## src/rtl/pipe_adder_pkg.sv

```systemverilog
// Shared defaults for the pipelined adder: operand width and pipeline depth.
// Nothing else is shared between the adder files.
package pipe_adder_pkg;
   localparam int DEFAULT_WIDTH  = 32;
   localparam int DEFAULT_STAGES = 4;
endpackage

```

## src/rtl/pipe_adder_slice.sv

```systemverilog
// One registered slice of the pipelined adder: adds an SW-bit slice plus carry-in
// and registers the sum slice, the carry-out and the stage valid bit.
module adder_slice
   import pipe_adder_pkg::*;
#(
   parameter int SW = DEFAULT_WIDTH / DEFAULT_STAGES
) (
   input  logic          clk,
   input  logic          rst_n,
   input  logic          en,
   input  logic          src_valid,
   input  logic [SW-1:0] a,
   input  logic [SW-1:0] b,
   input  logic          cin,
   output logic          valid,
   output logic [SW-1:0] sum,
   output logic          cout
);
   logic [SW:0]   total_next;
   logic          valid_reg;
   logic [SW-1:0] sum_reg;
   logic          cout_reg;

   assign total_next = {1'b0, a} + {1'b0, b} + {{SW{1'b0}}, cin};

   always_ff @(posedge clk or negedge rst_n) begin
      if (!rst_n) begin
         valid_reg <= 1'b0;
         sum_reg   <= '0;
         cout_reg  <= 1'b0;
      end else if (en) begin
         valid_reg <= src_valid;
         sum_reg   <= total_next[SW-1:0];
         cout_reg  <= total_next[SW];
      end
   end

   assign valid = valid_reg;
   assign sum   = sum_reg;
   assign cout  = cout_reg;
endmodule

```

## src/rtl/pipe_adder.sv

```systemverilog
// Pipelined WIDTH-bit adder/subtractor: stage k adds slice k, with skew registers
// carrying the not-yet-added operand slices forward and completed sum slices along.
module pipe_adder
   import pipe_adder_pkg::*;
#(
   parameter int WIDTH  = DEFAULT_WIDTH,
   parameter int STAGES = DEFAULT_STAGES
) (
   input  logic             clk_i,
   input  logic             rst_i,
   input  logic             valid_i,
   output logic             ready_o,
   input  logic [WIDTH-1:0] data1_in,
   input  logic [WIDTH-1:0] data2_in,
   input  logic             car_in,
   input  logic             sub_in,
   output logic             valid_o,
   input  logic             ready_i,
   output logic [WIDTH-1:0] data_o,
   output logic             car_out,
   output logic             ovf_o,
   output logic             zero_o
);
   localparam int SW = WIDTH / STAGES;

   logic             adv;
   logic [WIDTH-1:0] b_eff;
   logic [WIDTH-1:0] final_sum;

   logic [WIDTH-1:0] a_src      [STAGES];
   logic [WIDTH-1:0] b_src      [STAGES];
   logic             valid_src  [STAGES];
   logic             carry_src  [STAGES];
   logic             a_sign_src [STAGES];
   logic             b_sign_src [STAGES];

   logic [WIDTH-1:0] a_skew_reg   [STAGES];
   logic [WIDTH-1:0] b_skew_reg   [STAGES];
   logic [WIDTH-1:0] sum_skew_reg [STAGES];
   logic             a_sign_reg   [STAGES];
   logic             b_sign_reg   [STAGES];

   logic             valid_stage [STAGES];
   logic             carry_stage [STAGES];
   logic [SW-1:0]    slice_sum   [STAGES];
   logic [WIDTH-1:0] stage_sum   [STAGES];

   // Whole-pipe stall: every stage moves together or nothing moves.
   assign adv     = !valid_o || ready_i;
   assign ready_o = adv;
   assign b_eff   = sub_in ? ~data2_in : data2_in;

   always_comb begin
      a_src[0]      = data1_in;
      b_src[0]      = b_eff;
      valid_src[0]  = valid_i;
      carry_src[0]  = car_in;
      a_sign_src[0] = data1_in[WIDTH-1];
      b_sign_src[0] = b_eff[WIDTH-1];
      for (int k = 1; k < STAGES; k++) begin
         a_src[k]      = a_skew_reg[k-1];
         b_src[k]      = b_skew_reg[k-1];
         valid_src[k]  = valid_stage[k-1];
         carry_src[k]  = carry_stage[k-1];
         a_sign_src[k] = a_sign_reg[k-1];
         b_sign_src[k] = b_sign_reg[k-1];
      end
   end

   // Sum so far at each stage: lower slices from the skew register, slice k fresh.
   always_comb begin
      for (int k = 0; k < STAGES; k++) begin
         stage_sum[k]              = sum_skew_reg[k];
         stage_sum[k][k*SW +: SW]  = slice_sum[k];
      end
   end

   always_ff @(posedge clk_i or negedge rst_i) begin
      if (!rst_i) begin
         for (int k = 0; k < STAGES; k++) begin
            a_skew_reg[k]   <= '0;
            b_skew_reg[k]   <= '0;
            sum_skew_reg[k] <= '0;
            a_sign_reg[k]   <= 1'b0;
            b_sign_reg[k]   <= 1'b0;
         end
      end else if (adv) begin
         for (int k = 0; k < STAGES; k++) begin
            a_skew_reg[k] <= a_src[k];
            b_skew_reg[k] <= b_src[k];
            a_sign_reg[k] <= a_sign_src[k];
            b_sign_reg[k] <= b_sign_src[k];
         end
         for (int k = 1; k < STAGES; k++) begin
            sum_skew_reg[k] <= stage_sum[k-1];
         end
      end
   end

   for (genvar gi = 0; gi < STAGES; gi++) begin : g_stage
      adder_slice #(
         .SW (SW)
      ) u_slice (
         .clk       (clk_i),
         .rst_n     (rst_i),
         .en        (adv),
         .src_valid (valid_src[gi]),
         .a         (a_src[gi][gi*SW +: SW]),
         .b         (b_src[gi][gi*SW +: SW]),
         .cin       (carry_src[gi]),
         .valid     (valid_stage[gi]),
         .sum       (slice_sum[gi]),
         .cout      (carry_stage[gi])
      );
   end

   // Outputs are forced to zero whenever no result is presented.
   assign valid_o   = valid_stage[STAGES-1];
   assign final_sum = stage_sum[STAGES-1];
   assign data_o    = valid_o ? final_sum : '0;
   assign car_out   = valid_o && carry_stage[STAGES-1];
   assign ovf_o     = valid_o && (a_sign_reg[STAGES-1] == b_sign_reg[STAGES-1])
                              && (final_sum[WIDTH-1] != a_sign_reg[STAGES-1]);
   assign zero_o    = valid_o && (final_sum == '0);
endmodule
```

## config.mk

```make
export PLATFORM = asap7
export DESIGN_NAME = pipe_adder
export DESIGN_NICKNAME = d
export VERILOG_FILES = /design/src/rtl/pipe_adder_pkg.sv /design/src/rtl/pipe_adder_slice.sv /design/src/rtl/pipe_adder.sv
export SDC_FILE = /design/constraint.sdc
export NUM_CORES = 1
export LEC_CHECK = 0
export BUFFER_PORTS_ARGS = -buffer_cell BUFx3_ASAP7_75t_R
export CAP_MARGIN = 25
export CORE_MARGIN = 2
export CORE_UTILIZATION = 25
export CORNER = WC
export CTS_BUF_LIST = BUFx8_ASAP7_75t_R BUFx16f_ASAP7_75t_R
export DETAILED_ROUTE_END_ITERATION = 8
export PLACE_DENSITY = 0.45
export SETUP_SLACK_MARGIN = 40.0
export SLEW_MARGIN = 40
export SYNTH_ARGS = -nofsm -noshare
export SYNTH_HDL_FRONTEND = slang
export SYNTH_SLANG_ARGS = --single-unit
```

## constraint.sdc

```tcl
# times in ps, capacitances in fF
create_clock -name clk_i -period 825 [get_ports clk_i]
set_input_delay 123.75 -clock clk_i [delete_from_list [all_inputs] [get_ports clk_i]]
set_output_delay 123.75 -clock clk_i [all_outputs]
set_load 0.5 [all_outputs]
```

## asap7_excerpts/config.mk

```make
# Some lines of asap7/config.mk
# The design's config.mk overrides what is set with ?=.
export DONT_USE_CELLS          = *x1p*_ASAP7* *xp*_ASAP7*
export DONT_USE_CELLS          += SDF* ICG*
export IO_PLACER_H             ?= M4
export IO_PLACER_V             ?= M5
export MIN_ROUTING_LAYER       ?= M2
export MIN_CLK_ROUTING_LAYER   ?= M4
export MAX_ROUTING_LAYER       ?= M7
```

## asap7_excerpts/tech.lef

```lef
# Some lines of asap7/lef/asap7_tech_1x_201209.lef
LAYER M2
  TYPE ROUTING ;
  DIRECTION HORIZONTAL ;
  WIDTH 0.018 ;
  PITCH 0.045 0.036 ;
END M2
LAYER M3
  TYPE ROUTING ;
  DIRECTION VERTICAL ;
  PITCH 0.036 ;
  WIDTH 0.018 ;
END M3
LAYER M4
  TYPE ROUTING ;
  DIRECTION HORIZONTAL ;
  PITCH 0.048 ;
  WIDTH 0.024 ;
END M4
LAYER M5
  TYPE ROUTING ;
  DIRECTION VERTICAL ;
  PITCH 0.048 ;
  WIDTH 0.024 ;
END M5
LAYER M6
  TYPE ROUTING ;
  DIRECTION HORIZONTAL ;
  PITCH 0.064 ;
  WIDTH 0.032 ;
END M6
LAYER M7
  TYPE ROUTING ;
  DIRECTION VERTICAL ;
  PITCH 0.064 ;
  WIDTH 0.032 ;
  TYPE ROUTING ;
  DIRECTION VERTICAL ;
END M7
# Some lines of asap7/lef/asap7sc7p5t_28_R_1x_220121a.lef
SITE asap7sc7p5t
  CLASS CORE ;
  SIZE 0.054 BY 0.270 ;
END asap7sc7p5t
```

## asap7_excerpts/setRC.tcl

```tcl
# Some lines of asap7/setRC.tcl
# Resistance in kohm and capacitance in fF, per um of wire. Final timing uses extracted values instead.
set_layer_rc -layer M2 -resistance 4.62311E-02 -capacitance 1.84542E-01
set_layer_rc -layer M3 -resistance 3.63251E-02 -capacitance 1.53955E-01
set_layer_rc -layer M4 -resistance 2.03083E-02 -capacitance 1.89434E-01
set_layer_rc -layer M5 -resistance 1.93005E-02 -capacitance 1.71593E-01
set_layer_rc -layer M6 -resistance 1.18619E-02 -capacitance 1.76146E-01
set_layer_rc -layer M7 -resistance 1.25311E-02 -capacitance 1.47030E-01
set_wire_rc -signal -resistance 3.23151E-02 -capacitance 1.73323E-01
set_wire_rc -clock -resistance 5.13971E-02 -capacitance 1.44549E-01
```

## asap7_excerpts/cells.lib

```liberty
/* Parts of the Liberty data used for synthesis and timing (excerpt, values as in the source).
   Cells: for some kinds of gate, the type with the most instances after synthesis of run 1. Some
   cells of the worst setup path after layout of run 1 are included. Some of that path's arcs have
   their delay table, in full. Further tables are examples, with their first few index points only.
   All files have the units and conditions of the first. Other cells, attributes and tables are
   omitted. */
/* asap7/lib/NLDM/asap7sc7p5t_AO_RVT_SS_nldm_211120.lib.gz */
library (asap7sc7p5t_AO_RVT_SS_nldm_211120) {
  delay_model : table_lookup;
  capacitive_load_unit (1,ff);
  leakage_power_unit : "1pW";
  time_unit : "1ps";
  voltage_unit : "1V";
  input_threshold_pct_fall : 50;
  input_threshold_pct_rise : 50;
  nom_temperature : 100;
  nom_voltage : 0.63;
  output_threshold_pct_fall : 50;
  output_threshold_pct_rise : 50;
  slew_lower_threshold_pct_fall : 10;
  slew_lower_threshold_pct_rise : 10;
  slew_upper_threshold_pct_fall : 90;
  slew_upper_threshold_pct_rise : 90;
  operating_conditions (PVT_0P63V_100C) {
    process : 1;
    temperature : 100;
    voltage : 0.63;
  }
  cell (AOI21x1_ASAP7_75t_R) {
    area : 0.11664;
    leakage_power () {
      value : 1808.77;
    }
    pin (Y) {
      direction : output;
      function : "(!A1 * !B) + (!A2 * !B)";
      max_capacitance : 23.04;
    }
    pin (A1) {
      direction : input;
      capacitance : 1.02945;
    }
    pin (A2) {
      direction : input;
      capacitance : 0.885352;
    }
    pin (B) {
      direction : input;
      capacitance : 1.06635;
    }
  }
}
/* asap7/lib/NLDM/asap7sc7p5t_SEQ_RVT_SS_nldm_220123.lib */
library (asap7sc7p5t_SEQ_RVT_SS_nldm_220123) {
  lu_table_template (delay_template_7x7) {
    variable_1 : input_net_transition;
    variable_2 : total_output_net_capacitance;
  }
  power_lut_template (passive_power_template_7x1) {
    variable_1 : input_transition_time;
  }
  cell (DFFASRHQNx1_ASAP7_75t_R) {
    area : 0.37908;
    leakage_power () {
      value : 4004.39;
    }
    pin (QN) {
      direction : output;
      function : "IQN";
      max_capacitance : 46.08;
      timing () {
        related_pin : "CLK";
        timing_sense : non_unate;
        timing_type : rising_edge;
        cell_rise (delay_template_7x7) {
          index_1 ("5, 10, 20, 40, 80, 160, 320");
          index_2 ("0.72, 1.44, 2.88, 5.76, 11.52, 23.04, 46.08");
          values ( \
            "75.4111, 83.5419, 97.0244, 119.339, 158.132, 232.379, 380.235", \
            "77.2531, 85.3986, 98.8772, 121.191, 159.987, 234.236, 382.081", \
            "80.9714, 89.1247, 102.605, 124.919, 163.711, 237.961, 385.814", \
            "87.9139, 96.0466, 109.524, 131.846, 170.7, 245.036, 392.446", \
            "98.813, 106.946, 120.426, 142.748, 181.592, 255.913, 403.476", \
            "114.235, 122.371, 135.837, 158.144, 196.988, 271.286, 418.959", \
            "135.732, 143.872, 157.338, 179.663, 218.5, 292.651, 440.443" \
          );
        }
      }
    }
    pin (CLK) {
      direction : input;
      capacitance : 0.433982;
      internal_power () {
        when : "(!D * !RESETN * !SETN * !QN)";
        rise_power (passive_power_template_7x1) {
          index_1 ("5, 10, 20");
          values ( \
            "0.212268, 0.210696, 0.208206" \
          );
        }
      }
    }
    pin (D) {
      direction : input;
      capacitance : 0.527811;
    }
    pin (RESETN) {
      direction : input;
      capacitance : 0.704025;
    }
    pin (SETN) {
      direction : input;
      capacitance : 1.02641;
    }
    ff (IQN,IQNN) {
      clear : "!SETN";
      clocked_on : "CLK";
      next_state : "!D";
      preset : "!RESETN";
    }
  }
}
/* asap7/lib/NLDM/asap7sc7p5t_SIMPLE_RVT_SS_nldm_211120.lib.gz */
library (asap7sc7p5t_SIMPLE_RVT_SS_nldm_211120) {
  lu_table_template (delay_template_7x7_x1) {
    variable_1 : input_net_transition;
    variable_2 : total_output_net_capacitance;
  }
  cell (AND2x2_ASAP7_75t_R) {
    area : 0.08748;
    leakage_power () {
      value : 2258.46;
    }
    pin (Y) {
      direction : output;
      function : "(A * B)";
      max_capacitance : 92.16;
    }
    pin (A) {
      direction : input;
      capacitance : 0.447496;
    }
    pin (B) {
      direction : input;
      capacitance : 0.490388;
    }
  }
  cell (AND4x1_ASAP7_75t_R) {
    area : 0.10206;
    pin (Y) {
      direction : output;
      function : "(A * B * C * D)";
      max_capacitance : 46.08;
      timing () {
        related_pin : "D";
        timing_sense : positive_unate;
        timing_type : combinational;
        cell_rise (delay_template_7x7_x1) {
          index_1 ("5, 10, 20, 40, 80, 160, 320");
          index_2 ("0.72, 1.44, 2.88, 5.76, 11.52, 23.04, 46.08");
          values ( \
            "43.3914, 49.9069, 60.9127, 80.4772, 117.769, 191.556, 338.79", \
            "44.5257, 51.027, 62.0362, 81.602, 118.901, 192.684, 339.922", \
            "46.4281, 52.9465, 63.9305, 83.499, 120.806, 194.587, 341.828", \
            "49.7909, 56.275, 67.2258, 86.797, 124.097, 197.876, 345.118", \
            "55.1889, 61.8948, 73.0476, 92.7274, 130.075, 203.869, 351.122", \
            "63.6365, 70.4757, 81.997, 101.987, 139.692, 213.554, 360.796", \
            "76.2122, 83.6439, 95.6035, 116.203, 154.206, 228.543, 376.109" \
          );
        }
      }
    }
    pin (A) {
      direction : input;
      capacitance : 0.553061;
    }
    pin (B) {
      direction : input;
      capacitance : 0.510941;
    }
    pin (C) {
      direction : input;
      capacitance : 0.507309;
    }
    pin (D) {
      direction : input;
      capacitance : 0.526481;
    }
  }
}
```

# After elaboration in Yosys (flattened, before gate mapping)
# Index checks and enable logic that the tools add are counted.
# op_classes
addsub	8
n_eq_ne	2
muxes	2
bitwise_logic	1
reduce_logical	7
# op_table
operator	n
2-to-1 mux 32 bit	2
adder 8 x 8 -> 9 bit	4
adder 9 x 1 -> 9 bit	4
zero test 32 bit	1
NOT 32 bit	1
logical AND 1 bit	4
== test 1 bit	1
zero test 1 bit	1
logical OR 1 bit	1
inequality test 1 bit	1
# word_totals
regBits	288
input_bits	70
output_inout_bits	37

# Depth between registers and ports, before layout
# Gate-level depths: netlist of run 1.
# logic_depth
depth_word	4
ltp_mapped	13

# Cells and area by module
# A second synthesis of run 1 with hierarchy kept.
# unflattened
hier_cells	995
hier_area_um2	147.710
# modules_own_cells
mod	instances	cells_per_inst	area_each_um2	seq_area_each_um2
pipe_adder	1	639	100.296	55.346
adder_slice	4	89	11.854	3.791

# Least setup slack after synthesis of run 1
# OpenSTA, ideal clock, no wires.
# synth_path
path_kind	in2reg
from	input port sub_in
to	register g_stage[0].u_slice.cout_reg
t_arrival_ps	695.3
t_required_ps	787.9
slack_ps	92.5
stages	13
cell_sequence	BUFx6f -> BUFx2 -> BUFx2 -> XOR2x2 -> FAx1 -> INVx1 -> FAx1 -> AND2x2 -> MAJx2 -> OA211x2 -> OR3x1 -> OA211x2 -> AOI21x1
# synth_between
elab_chain_cells	3
# synth_lines
element	line_no	rtl
start, declared	pipe_adder.sv:16	input logic sub_in,
2-to-1 mux 32 bit	pipe_adder.sv:51	assign b_eff = sub_in ? ~data2_in : data2_in;
adder 8 x 8 -> 9 bit	pipe_adder_slice.sv:24	assign total_next = {1'b0, a} + {1'b0, b} + {{SW{1'b0}}, cin};
adder 9 x 1 -> 9 bit	pipe_adder_slice.sv:24	
end signal, assigned	pipe_adder_slice.sv:34	cout_reg <= total_next[SW];
end, declared	pipe_adder_slice.sv:22	logic cout_reg;
# No other way between the ends.
# A chain may end at the register's enable or synchronous reset.

# Worst setup path in the final report of run 1
# layout_path
from	register sum_skew_reg (netlist bit final_sum[13])
to	output port zero_o
# layout_between
elab_chain_cells	2
# layout_lines
element	line_no	rtl
start, declared	pipe_adder.sv:39	logic [WIDTH-1:0] sum_skew_reg [STAGES];
start signal, assigned by index	pipe_adder.sv:95	sum_skew_reg[k] <= stage_sum[k-1];
zero test 32 bit	pipe_adder.sv:124	assign zero_o = valid_o && (final_sum == '0);
logical AND 1 bit	pipe_adder.sv:124	
end, declared	pipe_adder.sv:22	output logic zero_o
# No other way between the ends.

# Use of the excerpt's cells after synthesis of run 1
# synth_cell_usage
cell_type	n	total_area_um2
DFFASRHQNx1	186	70.509
AND2x2	108	9.448
AOI21x1	102	11.897
AND4x1	8	0.816
types not in the excerpt (26)	484	49.441
all cells	888	142.111

# Cell delays on the worst setup path of the routed design of run 1
# Extracted parasitics: loads include the wires, and delays are computed at the effective capacitance, not at the whole load.
# layout_path_start
path_kind	reg2out
launch_clk_at_ps	112.5
# layout_path_arcs
cell_type	arc	edges	input_wire_delay_ps	input_slew_ps	fanout	load_cap_fF	arc_delay_ps	t_out_ps
DFFASRHQNx1	CLK->QN	rise->rise	0.0	19.5	3	3.39	106.2	218.7
AND4x1	A->Y	rise->rise	0.4	70.4	1	0.65	55.1	274.2
AND5x1	E->Y	rise->rise	0.1	22.7	1	1.13	64.9	339.2
AND4x1	D->Y	rise->rise	0.2	30.8	1	1.15	52.1	391.5
AND4x1	D->Y	rise->rise	0.2	29.5	1	0.60	46.9	438.6
AND4x1	D->Y	rise->rise	0.0	21.0	1	0.76	46.9	485.5
BUFx3	A->Y	rise->rise	0.1	23.9	1	0.81	26.8	512.4
# layout_path_end
t_arrival_ps	512.4
t_required_ps	701.2
slack_ps	188.8

==> impl_metrics.csv, run 1 <==
group,metric,value,unit
outcome,outcome,"completed",
place,place_congestion,0.523,
synth,synth_xor_area_share,8.14,%
sta,setup_viol,0,
worst_setup_path,path_buf_inv,1,
worst_setup_path,startpoint_type,"flop",
power,p_leak,1610,nW
cts,clk_latency,116,ps
synth,ys_types,30,
global_routing,use_m4,1.56,%
sta,fin_hold_ws,26.3,ps
global_routing,grt_pass1_vias,7877,
synth,synthCells,888,
sta,fmax,1.57,GHz
worst_setup_path,crit_top_cell,"AND4x1",
cts,path_clk_slew,21,ps
die,rows,87,
power,p_clk_share,18.8,%
synth,synthAdderAreaFrac,4.35,%
synth,avgSynthCellArea,0.160,sq um
sta,relSlewSlack,43.5,%
worst_setup_path,critPathMaxFanout,3,
worst_setup_path,endpoint_kind,"output pin",
cts,clock-root-buffer,"BUFx8",
detailed_routing,routedWlPerCell,2.16,microns
sta,finalMaxSlewViolations,0,
detailed_routing,ant_nets,0,
worst_setup_path,crit_chain,"AND4x1, AND5x1, AND4x1, AND4x1, AND4x1, BUFx3",
synth,synthSimpleGateAreaFrac,16.3,%
power,power,1.09,mW
sta,tightest_slew,181,ps
worst_setup_path,crit_type,"reg2out",
cts,cts_tree,"done",
cts,clock-sinks,186,
sta,finalWorstSetupSlack,189,ps
power,p_sw_share,33.1,%
global_routing,grt.busiest_layer,"M2",
synth,synth_area,142,sq um
worst_setup_path,path_delay_family,"simple AND/OR/NAND/NOR gates",
die,initial_utilization,25.5,%
sta,rsz0062_at_grt,"false",
finish,num_antenna_cells,0,
die,die_height,27.8,microns
finish,drive_gt1_share,36.9,%
run,maxCapViolations,0,
die,die-width,27.8,microns
worst_setup_path,worstRegToRegCells,12,
worst_hold_path,hp-class,"in2async",
sta,tns,0,ps
global_routing,m3_usage,8.20,%
global_routing,m2_usage,11.8,%
power,ir_worst_vdd,1.78,mV
sta,min_period,636,ps
worst_setup_path,cp_data_required_time,701,ps
power,p_sw,361,uW
place,dp_hpwl,2190,microns
synth,synth-seq-cells,186,
cts,ctsHoldBuffers,0,
detailed_routing,wirelength,2930,microns
die,coreArea,558,sq um
worst_setup_path,rrSetupSlack,228,ps
global_routing,grt_max_degree,74,
sta,finalHoldViolations,0,
cts,cts_setup_buffers,0,
detailed_routing,vias,8468,
power,p_comb_share,42.0,%
finish,nets,1254,
finish,syn2layout_area_growth,21.5,%
power,p_per_area,6320,nW/um^2
cts,post_cts_resized,0,
power,power.share.sequential,39.2,%
cts,h-tree-depth,4,
finish,layout.cells.non_filler,1358,
sta,fin_crit_sh,77.1,%
place,pre_cts_slack,161,ps
sta,fin_worst_skew,10.1,ps
die,io_pins,107,
global_routing,grt_pass1_wl,4580,microns
place,port_buffers,106,
worst_setup_path,crit_path_top_delay_cell,"DFFASRHQNx1",
detailed_routing,routed_via_density,6.24,
worst_setup_path,slowest_delay,106,ps
global_routing,grtUsageTotal,4.71,%
detailed_routing,drt-initial-drc-count,157,
global_routing,gr-total-overflow,0,
detailed_routing,firstDrtPassIters,4,
synth,synth_comb_area_leader,"compound AO/OA/AOI/OAI gates",
detailed_routing,drc,0,
synth,synth_compound_area_share,17.3,%
worst_setup_path,r2r_start,"g_stage[2].u_slice.cout",
worst_setup_path,crit_arrival,512,ps
die,die-area,775,sq um
synth,ys_seq_area_share,49.6,%
cts,cts_buffers,17,
cts,cts_buffer_depth,2,
power,p_int,728,uW
synth,synth_warnings,1,
worst_setup_path,worstReg2RegEnd,"g_stage[3].u_slice.sum[7]",
place,place_inst,1323,
==> metrics by stage <==
stage	utilization (%)	instance area (sq um)
after global placement	29.0	162
after floorplan	-	150
after global routing	30.9	173
after CTS	30.7	172
after detailed placement	29.5	165
final	30.9	173
==> layer usage <==
| layer | routed length, microns | vias to the layer above |
|---|---|---|
| M2 | 1360 | 4897 |
| M6 | 0 | 0 |
| M7 | 0 | - |
| M1 | - | 3262 |
| M3 | 1280 | 236 |
| M4 | 170 | 73 |
| M5 | 118 | 0 |
==> cells in the final DEF (no fill, tap or decap), types with 17 or more instances in the layout <==
cell and instances:
TIEHIx1 186, DFFASRHQNx1 186, XNOR2x2 26, NOR2x1 86, OA211x2 17, BUFx3 109, OA21x2 36, AND2x2 108
INVx1 48, AO21x1 57, AOI21x1 102, MAJx2 30, XOR2x2 45, BUFx16f 22, NAND2x1 35
==> power by group through the flow <==
| stage | logic, mW | registers [mW] | clock network (mW) |
|---|---|---|---|
| 2_1_floorplan | 0.367 | 0.419 | 0 |
| 3_3_place_gp | 0.449 | 0.434 | 0 |
| 3_5_place_dp | 0.463 | 0.435 | 0 |
| 4_1_cts | 0.464 | 0.431 | 0.210 |
| 5_1_grt | 0.490 | 0.437 | 0.216 |
| 6_report | 0.458 | 0.428 | 0.205 |
==> Yosys cell counts <==
| cell | count | area (sq um) |
|---|---|---|
| OR3x1 | 11 | 0.962 |
| OA21x2 | 36 | 3.67 |
| BUFx2 | 46 | 3.35 |
| AND4x1 | 8 | 0.816 |
| BUFx3 | 4 | 0.350 |
| OA22x2 | 8 | 1.17 |
| BUFx6f | 1 | 0.146 |
| INVx1 | 48 | 2.10 |
| OR2x2 | 3 | 0.262 |
| DFFASRHQNx1 | 186 | 70.5 |
| NAND2x1 | 35 | 3.06 |
| XNOR2x2 | 26 | 4.17 |
| OA211x2 | 17 | 1.98 |
| AND5x1 | 2 | 0.233 |
| NOR2x1 | 86 | 7.52 |
| AND3x1 | 6 | 0.525 |
| AOI22x1 | 1 | 0.146 |
| FAx1 | 11 | 2.25 |
| AOI21x1 | 102 | 11.9 |
| NOR3x1 | 1 | 0.160 |
| OR2x4 | 1 | 0.117 |
| OAI21x1 | 3 | 0.350 |
| XNOR2x1 | 1 | 0.175 |
| XOR2x2 | 45 | 7.22 |
| TIEHIx1 | 1 | 0.0437 |
| AO221x1 | 3 | 0.437 |
| AO21x1 | 57 | 4.99 |
| AND2x2 | 108 | 9.45 |
| MAJx2 | 30 | 3.94 |
| BUFx4f | 1 | 0.117 |
==> cells by family (layout without fill, tap and decap cells) <==
group / count (synthesis) / count (layout)
AND/OR/NAND/NOR: 261 / 261
AO/OA/AOI/OAI: 227 / 227
adder cells (fa/ha/maj): 41 / 41
XOR/XNOR: 72 / 72
buffers and inverters: 100 / 211
other: 1 / 186
flip-flops: 186 / 186
==> layout make-up <==
class / count / area, sq um
repair buffers: 133 / 14.4
multi-input cells: 601 / 65.5
clock buffers: 19 / 5.66
fillers: 2570 / 385
well taps: 174 / 5.07
flip-flops and latches: 186 / 70.5
clock inverters: 11 / 1.28
tie cells: 186 / 8.14
inverters: 48 / 2.14
==> how the worst max path moves through the flow <==
stage	start	end	slack, ps	cells past startpoint
after floorplan	sub_in	g_stage[0].u_slice.cout	93	13
after global placement	sub_in	g_stage[0].u_slice.cout	157	11
after detailed placement	sub_in	g_stage[0].u_slice.cout	161	11
after CTS	final_sum[13]	zero_o	178	6
after global routing	final_sum[13]	zero_o	164	6
final	final_sum[13]	zero_o	189	6
Note: power is estimated with default switching activity, not from simulation.
==> run 2, diff against run 1 <==
clock period = 620 ps   (was 825 ps; I/O delays follow)
==> run 2 against run 1 <==
Effect of this change: wire length up 1.2%; via count up 2.3%; design area up 1.2%; first-iteration DRC count up 13%; critical endpoint unchanged.
==> impl_metrics.csv, run 2 (synthesized netlist as in run 1, its figures left out) <==
group,metric,value,unit
outcome,outcome,"completed",
cts,cts_buffer_depth,2,
finish,syn2layout_area_growth,23.0,%
die,die-area,775,sq um
die,initial_utilization,25.5,%
worst_setup_path,endpoint_kind,"output pin",
finish,final_cell_mix,"DFFASRHQNx1 (186), TIEHIx1 (186), BUFx3 (110)",
power,p_sw_share,33.2,%
power,p_leak,1630,nW
global_routing,grtUsageTotal,4.74,%
place,dp_hpwl,2190,microns
die,io_pins,107,
sta,rsz0062_at_grt,"true",
die,die-width,27.8,microns
cts,clk_latency,124,ps
sta,fin_worst_skew,17.0,ps
sta,finalHoldViolations,0,
worst_setup_path,crit_type,"reg2out",
worst_hold_path,hp-class,"in2async",
sta,fin_crit_sh,94.6,%
power,p_int,971,uW
global_routing,gr-total-overflow,0,
cts,clock-root-buffer,"BUFx8",
cts,path_clk_slew,20,ps
die,coreArea,558,sq um
worst_setup_path,critPathMaxFanout,2,
detailed_routing,wirelength,2970,microns
sta,setup_viol,0,
cts,h-tree-depth,4,
worst_setup_path,cp_data_required_time,527,ps
finish,num_antenna_cells,0,
power,p_clk_share,18.5,%
sta,relSlewSlack,46.7,%
global_routing,grt_pass1_wl,4620,microns
detailed_routing,vias,8660,
sta,min_period,587,ps
detailed_routing,ant_nets,0,
sta,fmax,1.70,GHz
die,rows,87,
place,port_buffers,106,
worst_setup_path,worstRegToRegCells,12,
global_routing,grt_max_degree,78,
run,maxCapViolations,0,
place,place_congestion,0.535,
global_routing,grt_pass1_vias,7925,
worst_setup_path,startpoint_type,"flop",
finish,drive_gt1_share,39.3,%
power,p_per_area,8340,nW/um^2
detailed_routing,drt-initial-drc-count,177,
detailed_routing,routed_via_density,6.18,
die,die_height,27.8,microns
cts,clock-sinks,186,
detailed_routing,drc,0,
finish,multi_input_area,65.5,sq um
cts,cts_tree,"done",
power,ir_worst_vdd,1.99,mV
power,p_comb_share,42.3,%
power,p_sw,484,uW
sta,finalMaxSlewViolations,0,
finish,nets,1296,
sta,tightest_slew,171,ps
cts,cts_buffers,17,
detailed_routing,routedWlPerCell,2.12,microns
power,power,1.46,mW
power,power.share.sequential,39.2,%
sta,fin_hold_ws,4.13,ps
finish,fillCellCount,2579,
detailed_routing,firstDrtPassIters,4,
worst_setup_path,crit_arrival,494,ps
finish,regArea,70.5,sq um
## run 2: changes by cell type in the layout (fill, tap and decap cells not counted), sizes merged
cell	before	now
BUF	152	193
CKINVDC	2	1
INV	57	61
## run 2: metrics by stage
stage	setup TNS, ps	cell area, sq um	worst slack [ps]	cells	utilization, %
after global routing	0	175	11.4	1402	31.3
after floorplan	-34.5	151	-30.0	1073	-
after detailed placement	0	164	29.5	1326	29.4
after global placement	0	163	29.2	1322	29.2
after CTS	0	173	29.7	1386	30.9
final	0	175	33.4	1402	31.3
## run 2: layer usage
metal | routed length (microns) | global-route usage, % | vias to the layer above | part of all wire, %
M1 | - | - | 3348 | -
M3 | 1270 | 8.13 | 276 | 43
M5 | 96 | 1.39 | 0 | 3.2
M2 | 1420 | 12.2 | 4961 | 48
M7 | 0 | 0 | - | 0
M6 | 0 | 0 | 0 | 0
M4 | 172 | 1.67 | 75 | 5.8
## run 2: worst max-delay path, cell delays in order (launching register included)
cell and delay (ps):
DFFASRHQNx1 92, AND4x1 49, AND5x1 63, AND4x1 48
AND4x1 42, AND4x1 47, BUFx3 28
## run 2: cell type report
type                            count  area share [%]
Sequential cell                   186            40.3
Multi-Input combinational cell    601            37.5
Timing Repair Buffer              175            9.56
Tie cell                          186            4.65
Clock buffer                       18            3.14
Tap cell                          174            2.90
Inverter                           48            1.26
Clock inverter                     14           0.692
## run 2: worst paths after layout
kind                                           startpoint                 endpoint  slack [ps]
worst max register to register    g_stage[0].u_slice.cout  g_stage[1].u_slice.cout          45
worst min-delay path                                rst_i          a_skew_reg[125]           4
min in group clk_i                           data1_in[11]          a_skew_reg[107]           9
worst max-delay path            g_stage[3].u_slice.sum[1]                   zero_o          33
max in group asynchronous                           rst_i          b_skew_reg[110]         408
worst min register to register             b_skew_reg[91]           b_skew_reg[59]          73
## run 2: power groups by stage
| stage | sequential, mW | clock (mW) | combinational (mW) |
|---|---|---|---|
| floorplan | 0.557 | 0 | 0.489 |
| global placement | 0.581 | 0 | 0.598 |
| detailed placement | 0.581 | 0 | 0.602 |
| CTS | 0.574 | 0.276 | 0.617 |
| global route | 0.583 | 0.285 | 0.660 |
| finish | 0.571 | 0.270 | 0.617 |
## run 2: timing repair
item / CTS / global route
pin swaps: 14 / 13
setup buffers: 12 / 6
resized for setup: 0 / 5
hold buffers: 16 / 6
endpoints found under the hold margin: 67 / 6
setup endpoints to repair: 4 / 5
==> run 3, diff against run 2 <==
CORE_UTILIZATION = 54   (was 25)
PLACE_DENSITY = 0.81   (was 0.45)
clock period = 500 ps   (was 620 ps; I/O delays follow)
==> run 3 against run 2 <==
Effect of this change: the run now ends with negative setup slack unresolved; core utilization increased by 37 points; die area decreased by 47%; worst hold slack improved by 0.83 ps; register-to-register slack got worse by 120 ps; sequential share of layout area decreased by 0.29 points; via count increased by 3.4%; highest routed layer unchanged; sequential power increased by 24%; non-clock buffer count increased by 28; largest power group unchanged.
==> impl_metrics.csv, run 3 (synthesized netlist as in run 1, its figures left out) <==
group,metric,value,unit
outcome,outcome,"complete, but fails checks",
outcome,violations,"negative setup slack",
detailed_routing,routedWlPerCell,1.85,microns
detailed_routing,vias,8952,
global_routing,grt_max_degree,95,
worst_setup_path,rrSetupSlack,-79,ps
global_routing,grtUsageTotal,7.63,%
power,p_clk_share,18.9,%
sta,tightest_slew,175,ps
detailed_routing,drt-initial-drc-count,293,
finish,drive_gt1_share,41.0,%
worst_setup_path,endpoint_kind,"flop",
die,initial_utilization,55.3,%
sta,fin_crit_sh,116,%
cts,clock-root-buffer,"BUFx8",
power,ir_worst_vdd,5.16,mV
die,die-width,20.2,microns
finish,final_cell_mix,"DFFASRHQNx1 (186), TIEHIx1 (186), BUFx3 (120)",
detailed_routing,drc,0,
worst_setup_path,crit_arrival,657,ps
detailed_routing,wirelength,2550,microns
global_routing,grt_pass1_wl,4180,microns
die,coreArea,257,sq um
power,p_leak,1660,nW
place,port_buffers,106,
cts,path_clk_slew,24,ps
worst_setup_path,crit_type,"reg2reg",
place,pre_cts_slack,-73.7,ps
finish,num_antenna_cells,0,
place,place_congestion,0.546,
detailed_routing,ant_nets,0,
sta,min_period,579,ps
die,rows,59,
sta,finalMaxSlewViolations,0,
sta,tns,-651,ps
worst_setup_path,cp_data_required_time,578,ps
sta,rsz0062_at_grt,"true",
detailed_routing,firstDrtPassIters,3,
cts,cts_tree,"done",
cts,h-tree-depth,4,
die,die-area,409,sq um
sta,setup_viol,13,
finish,syn2layout_area_growth,23.9,%
power,p_sw,619,uW
finish,nets,1325,
global_routing,grt_pass1_vias,8222,
die,io_pins,107,
place,dp_hpwl,1850,microns
power,power.share.sequential,38.4,%
finish,final_util,68.5,%
sta,finalHoldViolations,0,
sta,fmax,1.73,GHz
sta,relSlewSlack,45.3,%
power,p_comb_share,42.8,%
die,die_height,20.2,microns
cts,cts_buffer_depth,2,
cts,cts_buffers,17,
sta,fin_hold_ws,4.96,ps
detailed_routing,routed_via_density,6.51,
cts,clk_latency,117,ps
worst_setup_path,startpoint_type,"flop",
power,p_int,1.23,mW
cts,clock-sinks,186,
worst_hold_path,hp-class,"in2async",
power,p_per_area,10500,nW/um^2
finish,fillCellCount,1249,
sta,fin_worst_skew,14.3,ps
worst_setup_path,critPathMaxFanout,2,
power,p_sw_share,33.5,%
sta,finalWorstSetupSlack,-79.3,ps
global_routing,gr-total-overflow,0,
run,maxCapViolations,0,
## run 3: critical path: stages, from the launching register on
cell and delay (ps):
DFFASRHQNx1 92, INVx1 28, FAx1 29, INVx1 26, FAx1 38, INVx1 30, FAx1 40, MAJx2 53
MAJx2 45, MAJx2 44, MAJx2 43, XNOR2x2 44, OA21x2 29
## run 3: timing repair
action	CTS	global route
hold endpoints to repair	56	22
hold buffers	26	1
gates resized for setup	20	9
cloned	1	0
endpoints found under the setup margin	52	64
pin swaps	11	8
setup buffers	9	2
## run 3: final timing paths
kind | start | to | depth (start not counted)
worst min register to register | stage_sum[39] | final_sum[7] | 1
max in group asynchronous | rst_i | final_sum[20] | 6
worst min-delay path | rst_i | a_skew_reg[125] | 3
min in group clk_i | data1_in[19] | a_skew_reg[115] | 3
worst max-delay path | g_stage[2].u_slice.cout | g_stage[3].u_slice.sum[7] | 12
worst max register to register | g_stage[2].u_slice.cout | g_stage[3].u_slice.sum[7] | 12
## run 3: power groups by stage
| stage | Combinational (mW) | Clock (mW) | Sequential (mW) |
|---|---|---|---|
| floorplan | 0.605 | 0 | 0.691 |
| global placement | 0.749 | 0 | 0.712 |
| detailed placement | 0.764 | 0 | 0.715 |
| CTS | 0.789 | 0.350 | 0.709 |
| global route | 0.833 | 0.361 | 0.720 |
| finish | 0.790 | 0.349 | 0.709 |
## run 3: metrics by stage
step	cell area (sq um)	std cells	total power, mW
after floorplan	151	1073	1.30
after global placement	164	1300	1.46
after detailed placement	164	1302	1.48
after CTS	175	1370	1.85
after global routing	176	1375	1.91
final	176	1375	1.85
## run 3: final cells by class
type	instances	area (sq um)	area share [%]
inverter	48	2.22	1.26
clock inverter	15	2.43	1.38
tap	118	3.44	1.95
multi-input combinational	601	65.6	37.2
timing repair buffer	203	18.4	10.5
clock buffer	17	5.31	3.01
sequential	186	70.5	40.0
tie	186	8.14	4.62
timing repair inverter	1	0.0583	0.0331
## run 3: per-layer routing
metal | global-route usage (%) | vias up | routed length [microns]
M1 | - | 3407 | -
M2 | 19.3 | 5000 | 1030
M3 | 13.9 | 484 | 1200
M4 | 2.32 | 61 | 244
M5 | 2.10 | 0 | 79
M6 | 0 | 0 | 0
M7 | 0 | - | 0
